$ cat src/rtl/conv_pkg.sv
// Shared types and sizing helpers for the convolution run sequencer.
package conv_pkg;

  localparam int X_SIZE_DEF = 128;
  localparam int F_SIZE_DEF = 32;

  typedef enum logic [2:0] {
    LOAD_F = 3'd0,
    LOAD_X = 3'd1,
    START  = 3'd2,
    RUN    = 3'd3,
    CLR    = 3'd4
  } sched_state_t;

  function automatic int y_size(input int x, input int f);
    return x - f + 1;
  endfunction

endpackage

$ cat src/rtl/conv_out_counter.sv
// Saturating count of accepted output words, with a sticky mismatch flag
// raised when a run completes with a count other than Y_SIZE.
module conv_out_counter #(
  parameter int Y_SIZE = 97
) (
  input  logic                         clk,
  input  logic                         reset,
  input  logic                         hs,
  input  logic                         done,
  input  logic                         clr,
  output logic [$clog2(Y_SIZE+1)-1:0]  cnt,
  output logic                         err
);

  localparam int CW = $clog2(Y_SIZE + 1);
  localparam logic [CW-1:0] Y_MAX = CW'(Y_SIZE);

  logic [CW-1:0] cnt_r;
  logic [CW-1:0] cnt_inc_s;
  logic          err_r;
  logic          mismatch_s;

  // Next count including a handshake in the current cycle, and the completion check on it.
  always_comb begin
    cnt_inc_s  = cnt_r;
    mismatch_s = 1'b0;
    if (hs && (cnt_r != Y_MAX)) begin
      cnt_inc_s = cnt_r + CW'(1'b1);
    end else begin
      cnt_inc_s = cnt_r;
    end
    if (done) begin
      mismatch_s = (cnt_inc_s != Y_MAX);
    end else begin
      mismatch_s = 1'b0;
    end
  end

  // Count and sticky error registers; only reset clears the error.
  always_ff @(posedge clk) begin
    if (reset) begin
      cnt_r <= {CW{1'b0}};
      err_r <= 1'b0;
    end else begin
      if (clr) begin
        cnt_r <= {CW{1'b0}};
      end else begin
        cnt_r <= cnt_inc_s;
      end
      if (mismatch_s) begin
        err_r <= 1'b1;
      end
    end
  end

  assign cnt = cnt_r;
  assign err = err_r;

endmodule

$ cat src/rtl/ctrl_conv_sched.sv
// Run sequencer: steers the input stream into fmem then xmem, fires conv_start
// once xmem is full, and audits the number of output words per run.
module ctrl_conv_sched
  import conv_pkg::*;
#(
  parameter int X_SIZE   = X_SIZE_DEF,
  parameter int F_SIZE   = F_SIZE_DEF,
  parameter bit RELOAD_F = 1'b1
) (
  input  logic                      clk,
  input  logic                      reset,
  input  logic                      s_valid,
  output logic                      s_ready,
  output logic                      fmem_wr_en,
  output logic [$clog2(F_SIZE)-1:0] fmem_addr,
  output logic                      x_s_valid,
  input  logic                      x_s_ready,
  input  logic                      xmem_full,
  output logic                      conv_start,
  input  logic                      conv_done,
  input  logic                      m_valid,
  input  logic                      m_ready,
  output logic                      busy,
  output logic                      y_count_err
);

  localparam int AW     = $clog2(F_SIZE);
  localparam int Y_SIZE = y_size(X_SIZE, F_SIZE);
  localparam int CW     = $clog2(Y_SIZE + 1);
  localparam logic [AW-1:0] ADDR_LAST = AW'(F_SIZE - 1);

  sched_state_t  state_r;
  sched_state_t  state_next_s;
  logic [AW-1:0] fmem_addr_r;
  logic [AW-1:0] fmem_addr_next_s;
  logic          conv_start_r;
  logic          conv_start_next_s;
  logic          f_loaded_r;
  logic          f_loaded_next_s;
  logic          wr_s;
  logic          in_run_s;
  logic          hs_s;
  logic          done_s;
  logic [CW-1:0] y_cnt_unused_s;

  // Next-state, stream steering and fmem write address.
  always_comb begin
    state_next_s      = state_r;
    fmem_addr_next_s  = fmem_addr_r;
    conv_start_next_s = 1'b0;
    f_loaded_next_s   = f_loaded_r;
    s_ready           = 1'b0;
    x_s_valid         = 1'b0;
    wr_s              = 1'b0;
    case (state_r)
      LOAD_F: begin
        s_ready = 1'b1;
        wr_s    = s_valid;
        if (s_valid) begin
          if (fmem_addr_r == ADDR_LAST) begin
            fmem_addr_next_s = {AW{1'b0}};
            f_loaded_next_s  = 1'b1;
            state_next_s     = LOAD_X;
          end else begin
            fmem_addr_next_s = fmem_addr_r + AW'(1'b1);
          end
        end else begin
          fmem_addr_next_s = fmem_addr_r;
        end
      end
      LOAD_X: begin
        s_ready   = x_s_ready;
        x_s_valid = s_valid;
        if (xmem_full) begin
          conv_start_next_s = 1'b1;
          state_next_s      = START;
        end else begin
          state_next_s = LOAD_X;
        end
      end
      START: begin
        state_next_s = RUN;
      end
      RUN: begin
        s_ready   = x_s_ready;
        x_s_valid = s_valid;
        if (conv_done) begin
          state_next_s = CLR;
        end else begin
          state_next_s = RUN;
        end
      end
      CLR: begin
        // Without a loaded filter (e.g. after reset) the filter is fetched regardless of RELOAD_F.
        if (RELOAD_F || !f_loaded_r) begin
          state_next_s = LOAD_F;
        end else begin
          state_next_s = LOAD_X;
        end
      end
      default: begin
        state_next_s = LOAD_F;
      end
    endcase
  end

  // Sequencer state and registered outputs.
  always_ff @(posedge clk) begin
    if (reset) begin
      state_r      <= LOAD_F;
      fmem_addr_r  <= {AW{1'b0}};
      conv_start_r <= 1'b0;
      f_loaded_r   <= 1'b0;
    end else begin
      state_r      <= state_next_s;
      fmem_addr_r  <= fmem_addr_next_s;
      conv_start_r <= conv_start_next_s;
      f_loaded_r   <= f_loaded_next_s;
    end
  end

  assign in_run_s = (state_r == RUN);
  assign hs_s     = in_run_s && m_valid && m_ready;
  assign done_s   = in_run_s && conv_done;

  conv_out_counter #(
    .Y_SIZE (Y_SIZE)
  ) u_out_counter (
    .clk   (clk),
    .reset (reset),
    .hs    (hs_s),
    .done  (done_s),
    .clr   (done_s),
    .cnt   (y_cnt_unused_s),
    .err   (y_count_err)
  );

  assign fmem_wr_en = wr_s;
  assign fmem_addr  = fmem_addr_r;
  assign conv_start = conv_start_r;
  assign busy       = !((state_r == LOAD_F) && (fmem_addr_r == {AW{1'b0}}));

endmodule

$ cat config.mk
export PLATFORM = asap7
export DESIGN_NAME = ctrl_conv_sched
export DESIGN_NICKNAME = d
export VERILOG_FILES = /design/src/rtl/conv_pkg.sv /design/src/rtl/conv_out_counter.sv /design/src/rtl/ctrl_conv_sched.sv
export SDC_FILE = /design/constraint.sdc
export NUM_CORES = 1
export LEC_CHECK = 0
export ABC_AREA = 1
export BUFFER_PORTS_ARGS = -buffer_cell BUFx2_ASAP7_75t_R
export CORE_MARGIN = 0.5
export CORE_UTILIZATION = 40
export CORNER = BC
export CTS_CLUSTER_SIZE = 30
export DETAILED_ROUTE_END_ITERATION = 12
export PLACE_DENSITY = 0.73
export SLEW_MARGIN = 20
export SYNTH_ARGS = -nofsm -noshare
export SYNTH_HDL_FRONTEND = slang
export SYNTH_SLANG_ARGS = --single-unit
$ cat constraint.sdc
# times in ps, capacitances in fF
create_clock -name clk -period 160 [get_ports clk]
set_clock_uncertainty 10 [all_clocks]
set_input_delay 16 -clock clk [delete_from_list [all_inputs] [get_ports clk]]
set_output_delay 16 -clock clk [all_outputs]
set_load 10 [all_outputs]
$ cat asap7_excerpts/config.mk
# From asap7/config.mk (excerpt)
# The design's config.mk overrides what is set with ?=.
export DONT_USE_CELLS          = *x1p*_ASAP7* *xp*_ASAP7*
export DONT_USE_CELLS          += SDF* ICG*
export IO_PLACER_H             ?= M4
export IO_PLACER_V             ?= M5
export MIN_ROUTING_LAYER       ?= M2
export MIN_CLK_ROUTING_LAYER   ?= M4
export MAX_ROUTING_LAYER       ?= M7
$ cat asap7_excerpts/tech.lef
# From asap7/lef/asap7_tech_1x_201209.lef (excerpt)
LAYER M1
  TYPE ROUTING ;
  DIRECTION VERTICAL ;
  PITCH 0.036 ;
  WIDTH 0.018 ;
END M1
LAYER M2
  TYPE ROUTING ;
  DIRECTION HORIZONTAL ;
  WIDTH 0.018 ;
  PITCH 0.045 0.036 ;
END M2
LAYER M3
  TYPE ROUTING ;
  DIRECTION VERTICAL ;
  PITCH 0.036 ;
  WIDTH 0.018 ;
END M3
LAYER M4
  TYPE ROUTING ;
  DIRECTION HORIZONTAL ;
  PITCH 0.048 ;
  WIDTH 0.024 ;
END M4
LAYER M5
  TYPE ROUTING ;
  DIRECTION VERTICAL ;
  PITCH 0.048 ;
  WIDTH 0.024 ;
END M5
LAYER M6
  TYPE ROUTING ;
  DIRECTION HORIZONTAL ;
  PITCH 0.064 ;
  WIDTH 0.032 ;
END M6
LAYER M7
  TYPE ROUTING ;
  DIRECTION VERTICAL ;
  PITCH 0.064 ;
  WIDTH 0.032 ;
  TYPE ROUTING ;
  DIRECTION VERTICAL ;
END M7
# From asap7/lef/asap7sc7p5t_28_R_1x_220121a.lef (excerpt)
SITE asap7sc7p5t
  CLASS CORE ;
  SIZE 0.054 BY 0.270 ;
END asap7sc7p5t
$ cat asap7_excerpts/setRC.tcl
# From asap7/setRC.tcl (excerpt)
# kohm/um and fF/um, for estimates until the routed wires are extracted.
set_layer_rc -layer M2 -resistance 4.62311E-02 -capacitance 1.84542E-01
set_layer_rc -layer M3 -resistance 3.63251E-02 -capacitance 1.53955E-01
set_layer_rc -layer M4 -resistance 2.03083E-02 -capacitance 1.89434E-01
set_layer_rc -layer M5 -resistance 1.93005E-02 -capacitance 1.71593E-01
set_layer_rc -layer M6 -resistance 1.18619E-02 -capacitance 1.76146E-01
set_layer_rc -layer M7 -resistance 1.25311E-02 -capacitance 1.47030E-01
set_wire_rc -signal -resistance 3.23151E-02 -capacitance 1.73323E-01
set_wire_rc -clock -resistance 5.13971E-02 -capacitance 1.44549E-01
$ cat asap7_excerpts/cells.lib
/* Parts of the Liberty data used for synthesis and timing (excerpt, values as in the source). It
   holds, for a selection of cell families, the type with the most instances after synthesis of the
   first run. Some cells of the worst setup path after layout of the first run are included. Delay
   tables are given for some arcs of that path. Where several tables fit an arc's edges, the slowest
   sets its delay; tables that set no delay on this path are left out. All files have the units and
   conditions of the first. Everything else is left out. */
/* asap7/lib/NLDM/asap7sc7p5t_AO_RVT_FF_nldm_211120.lib.gz */
library (asap7sc7p5t_AO_RVT_FF_nldm_211120) {
  delay_model : table_lookup;
  capacitive_load_unit (1,ff);
  leakage_power_unit : "1pW";
  time_unit : "1ps";
  voltage_unit : "1V";
  nom_temperature : 0;
  nom_voltage : 0.77;
  operating_conditions (PVT_0P77V_0C) {
    process : 1;
    temperature : 0;
    voltage : 0.77;
  }
  lu_table_template (delay_template_7x7_x1) {
    variable_1 : input_net_transition;
    variable_2 : total_output_net_capacitance;
  }
  cell (AO21x1_ASAP7_75t_R) {
    area : 0.08748;
    pin (Y) {
      direction : output;
      function : "(A1 * A2) + (B)";
      max_capacitance : 46.08;
      timing () {
        related_pin : "B";
        timing_sense : positive_unate;
        timing_type : combinational;
        when : "(!A1 * A2)";
        cell_fall (delay_template_7x7_x1) {
          index_1 ("5, 10, 20, 40, 80, 160, 320");
          index_2 ("0.72, 1.44, 2.88, 5.76, 11.52, 23.04, 46.08");
          values ( \
            "14.9859, 17.1689, 20.9613, 27.8794, 41.2786, 67.9014, 121.083", \
            "16.1007, 18.2854, 22.0666, 28.9953, 42.4014, 69.0261, 122.209", \
            "18.1893, 20.3957, 24.1997, 31.1317, 44.5267, 71.1549, 124.335", \
            "21.4145, 23.7052, 27.5874, 34.5734, 48.0512, 74.688, 127.859", \
            "26.231, 28.6314, 32.6428, 39.769, 53.2913, 80.0352, 133.199", \
            "33.7709, 36.3984, 40.5847, 47.8101, 61.3779, 88.0961, 141.433", \
            "45.2899, 48.1824, 52.787, 60.49, 74.245, 101.124, 154.347" \
          );
        }
      }
    }
    pin (A1) {
      direction : input;
      capacitance : 0.620008;
    }
    pin (A2) {
      direction : input;
      capacitance : 0.634173;
    }
    pin (B) {
      direction : input;
      capacitance : 0.634463;
    }
  }
}
/* asap7/lib/NLDM/asap7sc7p5t_INVBUF_RVT_FF_nldm_220122.lib.gz */
library (asap7sc7p5t_INVBUF_RVT_FF_nldm_211120) {
  lu_table_template (delay_template_7x7_x1) {
    variable_1 : input_net_transition;
    variable_2 : total_output_net_capacitance;
  }
  cell (BUFx6f_ASAP7_75t_R) {
    area : 0.1458;
    pin (Y) {
      direction : output;
      function : "A";
      max_capacitance : 184.32;
      timing () {
        related_pin : "A";
        timing_sense : positive_unate;
        timing_type : combinational;
        cell_fall (delay_template_7x7_x1) {
          index_1 ("5, 10, 20, 40, 80, 160, 320");
          index_2 ("2.88, 5.76, 11.52, 23.04, 46.08, 92.16, 184.32");
          values ( \
            "11.6621, 13.293, 16.0337, 20.8956, 30.1405, 48.369, 84.7359", \
            "13.3651, 14.9841, 17.745, 22.5971, 31.841, 50.0699, 86.4332", \
            "16.4406, 18.0847, 20.795, 25.6444, 34.9128, 53.1437, 89.5148", \
            "20.8547, 22.59, 25.426, 30.38, 39.6808, 57.9089, 94.2168", \
            "27.0463, 28.9333, 31.9833, 37.1106, 46.4456, 64.7215, 101.006", \
            "35.7222, 37.8226, 41.1084, 46.4533, 55.8543, 74.0139, 110.301", \
            "48.2373, 50.5824, 54.2681, 60.1279, 69.7688, 87.9994, 124.265" \
          );
        }
      }
    }
    pin (A) {
      direction : input;
      capacitance : 1.33316;
    }
  }
  cell (INVx1_ASAP7_75t_R) {
    area : 0.04374;
    leakage_power () {
      value : 32.6162;
    }
    pin (Y) {
      direction : output;
      function : "!A";
      max_capacitance : 46.08;
    }
    pin (A) {
      direction : input;
      capacitance : 0.683716;
    }
  }
}
/* asap7/lib/NLDM/asap7sc7p5t_SIMPLE_RVT_FF_nldm_211120.lib.gz */
library (asap7sc7p5t_SIMPLE_RVT_FF_nldm_250407) {
  lu_table_template (delay_template_7x7) {
    variable_1 : input_net_transition;
    variable_2 : total_output_net_capacitance;
  }
  cell (AND3x4_ASAP7_75t_R) {
    area : 0.20412;
    pin (Y) {
      direction : output;
      function : "(A * B * C)";
      max_capacitance : 184.32;
      timing () {
        related_pin : "B";
        timing_sense : positive_unate;
        timing_type : combinational;
        cell_fall (delay_template_7x7) {
          index_1 ("5, 10, 20, 40, 80, 160, 320");
          index_2 ("2.88, 5.76, 11.52, 23.04, 46.08, 92.16, 184.32");
          values ( \
            "18.6587, 21.1492, 25.2565, 32.5066, 46.2164, 73.2667, 127.207", \
            "20.3206, 22.814, 26.9339, 34.1943, 47.9053, 74.9622, 128.908", \
            "23.7118, 26.1985, 30.3186, 37.589, 51.3077, 78.3746, 132.322", \
            "29.7758, 32.3238, 36.4965, 43.7916, 57.5152, 84.572, 138.489", \
            "38.5583, 41.3224, 45.7147, 53.1642, 66.9632, 93.9898, 147.918", \
            "51.1877, 54.3184, 58.9912, 66.7258, 80.5844, 107.654, 161.604", \
            "69.8886, 73.3762, 78.6784, 86.8982, 101.028, 128.008, 181.852" \
          );
        }
      }
    }
    pin (A) {
      direction : input;
      capacitance : 1.08526;
    }
    pin (B) {
      direction : input;
      capacitance : 1.04071;
    }
    pin (C) {
      direction : input;
      capacitance : 1.07619;
    }
  }
  cell (NOR2x1_ASAP7_75t_R) {
    area : 0.08748;
    cell_leakage_power : 45.8729;
    leakage_power () {
      value : 45.8729;
    }
    pin (Y) {
      direction : output;
      function : "(!A * !B)";
      max_capacitance : 46.08;
    }
    pin (A) {
      direction : input;
      capacitance : 1.08944;
    }
    pin (B) {
      direction : input;
      capacitance : 1.10419;
    }
  }
}
/* asap7/lib/NLDM/asap7sc7p5t_SEQ_RVT_FF_nldm_220123.lib */
library (asap7sc7p5t_SEQ_RVT_FF_nldm_220123) {
  cell (DFFHQNx1_ASAP7_75t_R) {
    area : 0.2916;
    leakage_power () {
      value : 150.698;
    }
    pin (QN) {
      direction : output;
      function : "IQN";
      max_capacitance : 46.08;
    }
    pin (CLK) {
      direction : input;
      capacitance : 0.52201;
    }
    pin (D) {
      direction : input;
      capacitance : 0.62135;
    }
    ff (IQN,IQNN) {
      clocked_on : "CLK";
      next_state : "!D";
    }
  }
}
Use of the excerpt's cells after synthesis of the first run

Cells by type:

| library cell     | number | total area (µm²) |
|---|---|---|
| INVx1            | 19     | 0.831 |
| DFFHQNx1         | 17     | 4.957 |
| NOR2x1           | 13     | 1.137 |
| AO21x1           | 4      | 0.350 |
| BUFx6f           | 2      | 0.292 |
| AND3x4           | 1      | 0.204 |
| other types (22) | 75     | 8.879 |
| total            | 131    | 16.650 |

Slew, load and delay along the final worst setup path of the first run

Extracted parasitics: loads include the wires, and delays are computed at the effective capacitance, not at the whole load.

Path type: register to output
Launch clock arrival: 32.4 ps

Arc by arc:

| library cell | arc       | edge in and out | wire delay to the input (ps) | slew at the input (ps) | load (fF) | arc delay (ps) | arrival at the output (ps) |
|---|---|---|---|---|---|---|---|
| DFFHQNx2     | CLK to QN | rise to fall    | 0.0                          | 22.1                   | 2.07      | 46.4           | 78.8 |
| BUFx6f       | A to Y    | fall to fall    | 0.1                          | 18.2                   | 1.88      | 15.3           | 94.1 |
| AND3x4       | B to Y    | fall to fall    | 0.2                          | 5.3                    | 3.68      | 19.4           | 113.7 |
| BUFx6f       | A to Y    | fall to fall    | 0.2                          | 9.9                    | 4.25      | 14.0           | 127.9 |
| AO21x1       | B to Y    | fall to fall    | 0.3                          | 7.3                    | 1.39      | 17.5           | 145.7 |
| BUFx6f       | A to Y    | fall to fall    | 0.1                          | 10.5                   | 10.09     | 16.8           | 162.5 |

Data arrival time: 163.4 ps
Data required time: 134.0 ps
Path slack: -29.4 ps

==> results.txt, run 1 <==
Area growth, synth to finish - 41.6%
register bit total from synthesis - 17
share of power burned in combinational logic - 13.5%
CTS tree - built
worst-margin pin slew - 45.2 ps
CTS buffer count - 3
DR vias - 1211
Tcrit/Tclk final - 118%
WP data required - 134 ps
crit-path max FO - 3
IO buf count - 18
# diodes - 0
top cell type's share of synthesized area - 29.8%
DR iter-0 viols - 34
Leakage - 18.7 nW
total congestion overflow - 0
Slew HR - 85.9%
Main synth FF type - DFFHQNx1
vias in the first global route - 1228
pre-CTS setup slack - -26.3 ps
most frequent cell after synthesis - INVx1
Cell Pwr Density - 14000 nW/um^2
post-synthesis sequential area ratio - 29.8%
Synth Cell Area - 16.7 um^2
drt pass-1 iters - 2
Synth Instances - 131
slowest stage delay, CP - 46 ps
drt drc - 0
final worst path period need - 189 ps
Max Cap Viol - 0
switch share - 24.8%
Die Width - 7.45 um
drt total wl - 306 um
Die H - 7.45 um
WHS - 5.54 ps
Post-Syn Area per Cell - 0.127 um^2
worst hold path class - in -> reg
Final Hold Vio Count - 0
Cell Int Power - 0.247 mW
crit path launch type - flop
routability cong. - 0.476
Yosys warnings - 1
share of layout cells above drive strength 1 - 59.8%
Clock Power Share - 36.9%
clock root buffer - BUFx2
# rows - 23
number of vias per cell - 5.27
failing checks - negative setup slack
CP dominant cell by count - BUFx6f
M3 wire len - 167 um
crit path kind - reg -> out
core area - 39.6 um^2
endpoint type of the worst setup path - output pin
final net count - 193
H-tree levels - 1
num ports - 19
Unique masters post-synth - 28
wl on M2 - 111 um
Final Setup Violations - 18
largest net degree at the start of global routing - 11
Total GRT Usage - 7.19%
Post-DRT Antenna Nets - 0
utilization after layout - 59.6%
post-DP HPWL - 240 um
Flop pwr share - 49.5%
setup ws final - -29.4 ps
P_sw - 0.0815 mW
die footprint - 55.5 um^2
Slew Limit Fails - 0
Crit-path slowest cell - DFFHQNx2
clk slew on worst S/H paths - 22 ps
status - finished, violations left
VDD IR max - 5.67 mV
RSZ-0062 raised after global routing - yes
top cells by count, synth - INVx1, DFFHQNx1, NOR2x1
worst skew pair latency - 33 ps
Fmax achieved - 5280 MHz
Mapped Nets - 139
largest cells by area after synthesis - DFFHQNx1, NAND3x1, NOR2x1
Routed wire per std cell - 1.33 um
leading area contributor after synthesis - DFFHQNx1
Clock Path Buffers - 2
crit-path cells - BUFx6f > AND3x4 > BUFx6f > AO21x1 > BUFx6f
clock sinks - 17
Starting Density - 42.1%
crit path DAT - 163 ps
first-pass GRT wire length - 518 um
asr flop ratio synth - 0%
Setup TNS - -236 ps
M4 WL post-DR - 21 um
worst paths after layout:
path	startpoint	to	slack, ps	cells past startpoint
min	reset	fmem_addr[1]	6	4
min reg2reg	u_out_counter.err	u_out_counter.err	27	1
max reg2reg	state_r[2]	u_out_counter.err	-24	10
max	state_r[2]	s_ready	-29	5
layout by cell type, fill, tap and decap left out, drive strengths merged:
| cell type | synthesis | layout |
|---|---|---|
| INV | 25 | 25 |
| OAI21 | 8 | 8 |
| NAND3 | 8 | 8 |
| XOR2 | 5 | 5 |
| NAND2 | 10 | 10 |
| AND3 | 9 | 9 |
| NOR3 | 2 | 2 |
| OA211 | 3 | 3 |
| OA21 | 2 | 2 |
| AND5 | 1 | 1 |
| DFFHQN | 17 | 17 |
| AND2 | 9 | 9 |
| NOR2 | 17 | 17 |
| AND4 | 1 | 1 |
| AOI21 | 5 | 5 |
| OR4 | 1 | 1 |
| BUF | 4 | 57 |
| AO21 | 4 | 4 |
through the flow:
stage / instance area [um^2] / cells / total power, mW
floorplan: 17.0 / 131 / 0.193
global placement: 21.3 / 215 / 0.203
detailed placement: 21.3 / 215 / 0.204
CTS: 22.9 / 227 / 0.325
global route: 23.6 / 230 / 0.337
finish: 23.6 / 230 / 0.329
layout make-up:
cell class / count / area (um^2)
Tap cell: 46 / 1.34
Sequential cell: 17 / 5.03
Inverter: 25 / 1.37
Fill cell: 197 / 16.0
Timing Repair Buffer: 53 / 5.09
Clock buffer: 4 / 0.452
Multi-Input combinational cell: 85 / 10.3
worst max-delay path, delay by kind of cell, from the launching register on:
family                 cells  cell delay [ps]
DFF                        1               46
AOI/OAI and AO/OA          1               17
buffers and inverters      3               46
and+or+nand+nor            1               19
sequential cells by signal, summed over array words and instances, names as in the netlist:
name               flops
u_out_counter.err      1
conv_start             1
u_out_counter.cnt      7
state_r                3
fmem_addr              5
power groups by stage:
stage               clock network [mW]  logic, mW  registers, mW
floorplan                            0     0.0242          0.169
global placement                     0     0.0340          0.169
detailed placement                   0     0.0343          0.169
CTS                              0.123     0.0400          0.163
global route                     0.128     0.0458          0.163
finish                           0.122     0.0445          0.163
timing repair:
item / in CTS / in global routing
gates resized for setup: 21 / 8
setup buffers: 5 / 3
endpoints found under the hold margin: 5 / 0
gates cloned: 0 / 0
hold buffers: 3 / 0
pin swaps: 12 / 8
setup endpoints to repair: 14 / 15
logic make-up after synthesis:
logic type	count (synthesis)	share of synthesized area (%)
AND/OR/NAND/NOR	58	39.6
AO/OA/AOI/OAI	22	14.5
buffers and inverters	29	11.2
XOR/XNOR	5	4.90
flip-flops	17	29.8
metal layers:
metal / GRT usage, % / share of wire, % / vias to the layer above
M6: 0 / 0 / 0
M4: 2.07 / 6.9 / 13
M7: 0 / 0 / -
M2: 15.0 / 36 / 632
M3: 15.9 / 55 / 49
M5: 1.55 / 2.0 / 0
M1: - / - / 517
(Power assumes the default switching activity.)
==> run 2, diff against run 1 <==
- CORE_UTILIZATION: 40 -> 35
- PLACE_DENSITY: 0.73 -> 0.67
==> results.txt, run 2 (synthesized netlist as in run 1, its figures left out) <==
drt drc - 0
Slew Limit Fails - 0
Flop pwr share - 49.5%
core area - 45.9 um^2
Final Cell Area - 23.4 um^2
CTS tree - built
drt pass-1 iters - 2
total congestion overflow - 0
switch share - 25.2%
failing checks - negative setup slack
drt total wl - 299 um
utilization after layout - 50.9%
# diodes - 0
worst hold path class - in -> reg
Starting Density - 36.3%
Area growth, synth to finish - 40.4%
DR vias - 1184
Tcrit/Tclk final - 117%
clock sinks - 17
Slew HR - 86.0%
clk slew on worst S/H paths - 25 ps
setup ws final - -27.5 ps
Cell Pwr Density - 14100 nW/um^2
most common cell after layout, fill and taps aside - BUFx3
final worst path period need - 187 ps
Clock Power Share - 37.5%
final net count - 190
most frequent cells in the layout - BUFx3, BUFx2, INVx1
die footprint - 62.4 um^2
routability cong. - 0.510
number of vias per cell - 5.13
vias in the first global route - 1278
Die H - 7.90 um
Final Setup Violations - 16
post-DP HPWL - 241 um
pre-CTS setup slack - -31.9 ps
crit path DAT - 161 ps
Final Hold Vio Count - 0
Fmax achieved - 5330 MHz
Routed wire per std cell - 1.29 um
Fillers - 261
H-tree levels - 1
largest net degree at the start of global routing - 11
RSZ-0062 raised after global routing - yes
worst-margin pin slew - 44.8 ps
share of power burned in combinational logic - 13.0%
Post-DRT Antenna Nets - 0
endpoint type of the worst setup path - output pin
Leakage - 18.0 nW
Setup TNS - -218 ps
num ports - 19
placed cell area - 21.2 um^2
VDD IR max - 3.87 mV
# rows - 25
clock root buffer - BUFx2
P_sw - 0.0833 mW
WP data required - 134 ps
max reg flops - 7
crit path launch type - flop
Die Width - 7.90 um
crit path kind - reg -> out
CTS buffer count - 3
first-pass GRT wire length - 523 um
status - finished, violations left
Max Cap Viol - 0
DR iter-0 viols - 3
worst skew pair latency - 35 ps
IO buf count - 18
Total GRT Usage - 6.91%
Clock Path Buffers - 2
Cell Int Power - 0.246 mW
share of layout cells above drive strength 1 - 60.8%
crit-path max FO - 3
==> run 2: critical path: stages, from the launching register on <==
cell and delay, ps:
DFFHQNx1 40, BUFx3 16, AND3x4 21, BUFx6f 14, AO21x1 18, BUFx6f 17
==> run 2: path summary, 6_finish.rpt <==
path / start / endpoint / slack (ps) / cells past startpoint
worst max-delay path: state_r[1] / s_ready / -27 / 5
worst min-delay path: reset / fmem_addr[1] / 3 / 4
worst max register to register: u_out_counter.cnt[0] / u_out_counter.err / -27 / 10
worst min register to register: u_out_counter.err / u_out_counter.err / 28 / 1
==> run 2: timing repair <==
action,in CTS,in global routing
gates resized for setup,20,10
gates cloned,0,0
setup endpoints to repair,14,17
pin swaps,6,12
hold buffers,3,0
hold endpoints to repair,5,0
setup buffers,5,3
==> run 2: stage by stage <==
stage | total power, mW | hold slack (ps) | cells
floorplan | 0.193 | 19.9 | 131
global placement | 0.204 | 22.8 | 218
detailed placement | 0.204 | 23.5 | 218
CTS | 0.329 | 2.76 | 229
global route | 0.338 | 2.54 | 231
finish | 0.330 | 2.65 | 231
==> run 2: power groups by stage <==
stage	clock, mW	combinational (mW)	sequential, mW
finish	0.124	0.0429	0.163
global route	0.130	0.0445	0.163
CTS	0.125	0.0411	0.163
detailed placement	0	0.0345	0.169
global placement	0	0.0343	0.169
floorplan	0	0.0242	0.169
==> run 2: final cells by class <==
class | count | area (um^2) | area share [%]
Multi-Input combinational cell | 85 | 10.4 | 44.6
Tap cell | 50 | 1.46 | 6.24
Clock buffer | 4 | 0.452 | 1.93
Sequential cell | 17 | 5.06 | 21.6
Inverter | 25 | 1.36 | 5.80
Timing Repair Buffer | 50 | 4.62 | 19.8
==> run 2: routing by layer <==
layer | track usage, % | wire (um) | vias to the layer above
M1 | - | - | 511
M2 | 13.4 | 113 | 624
M3 | 15.6 | 164 | 37
M4 | 2.58 | 14 | 12
M5 | 1.53 | 7 | 0
M6 | 0 | 0 | 0
M7 | 0 | 0 | -
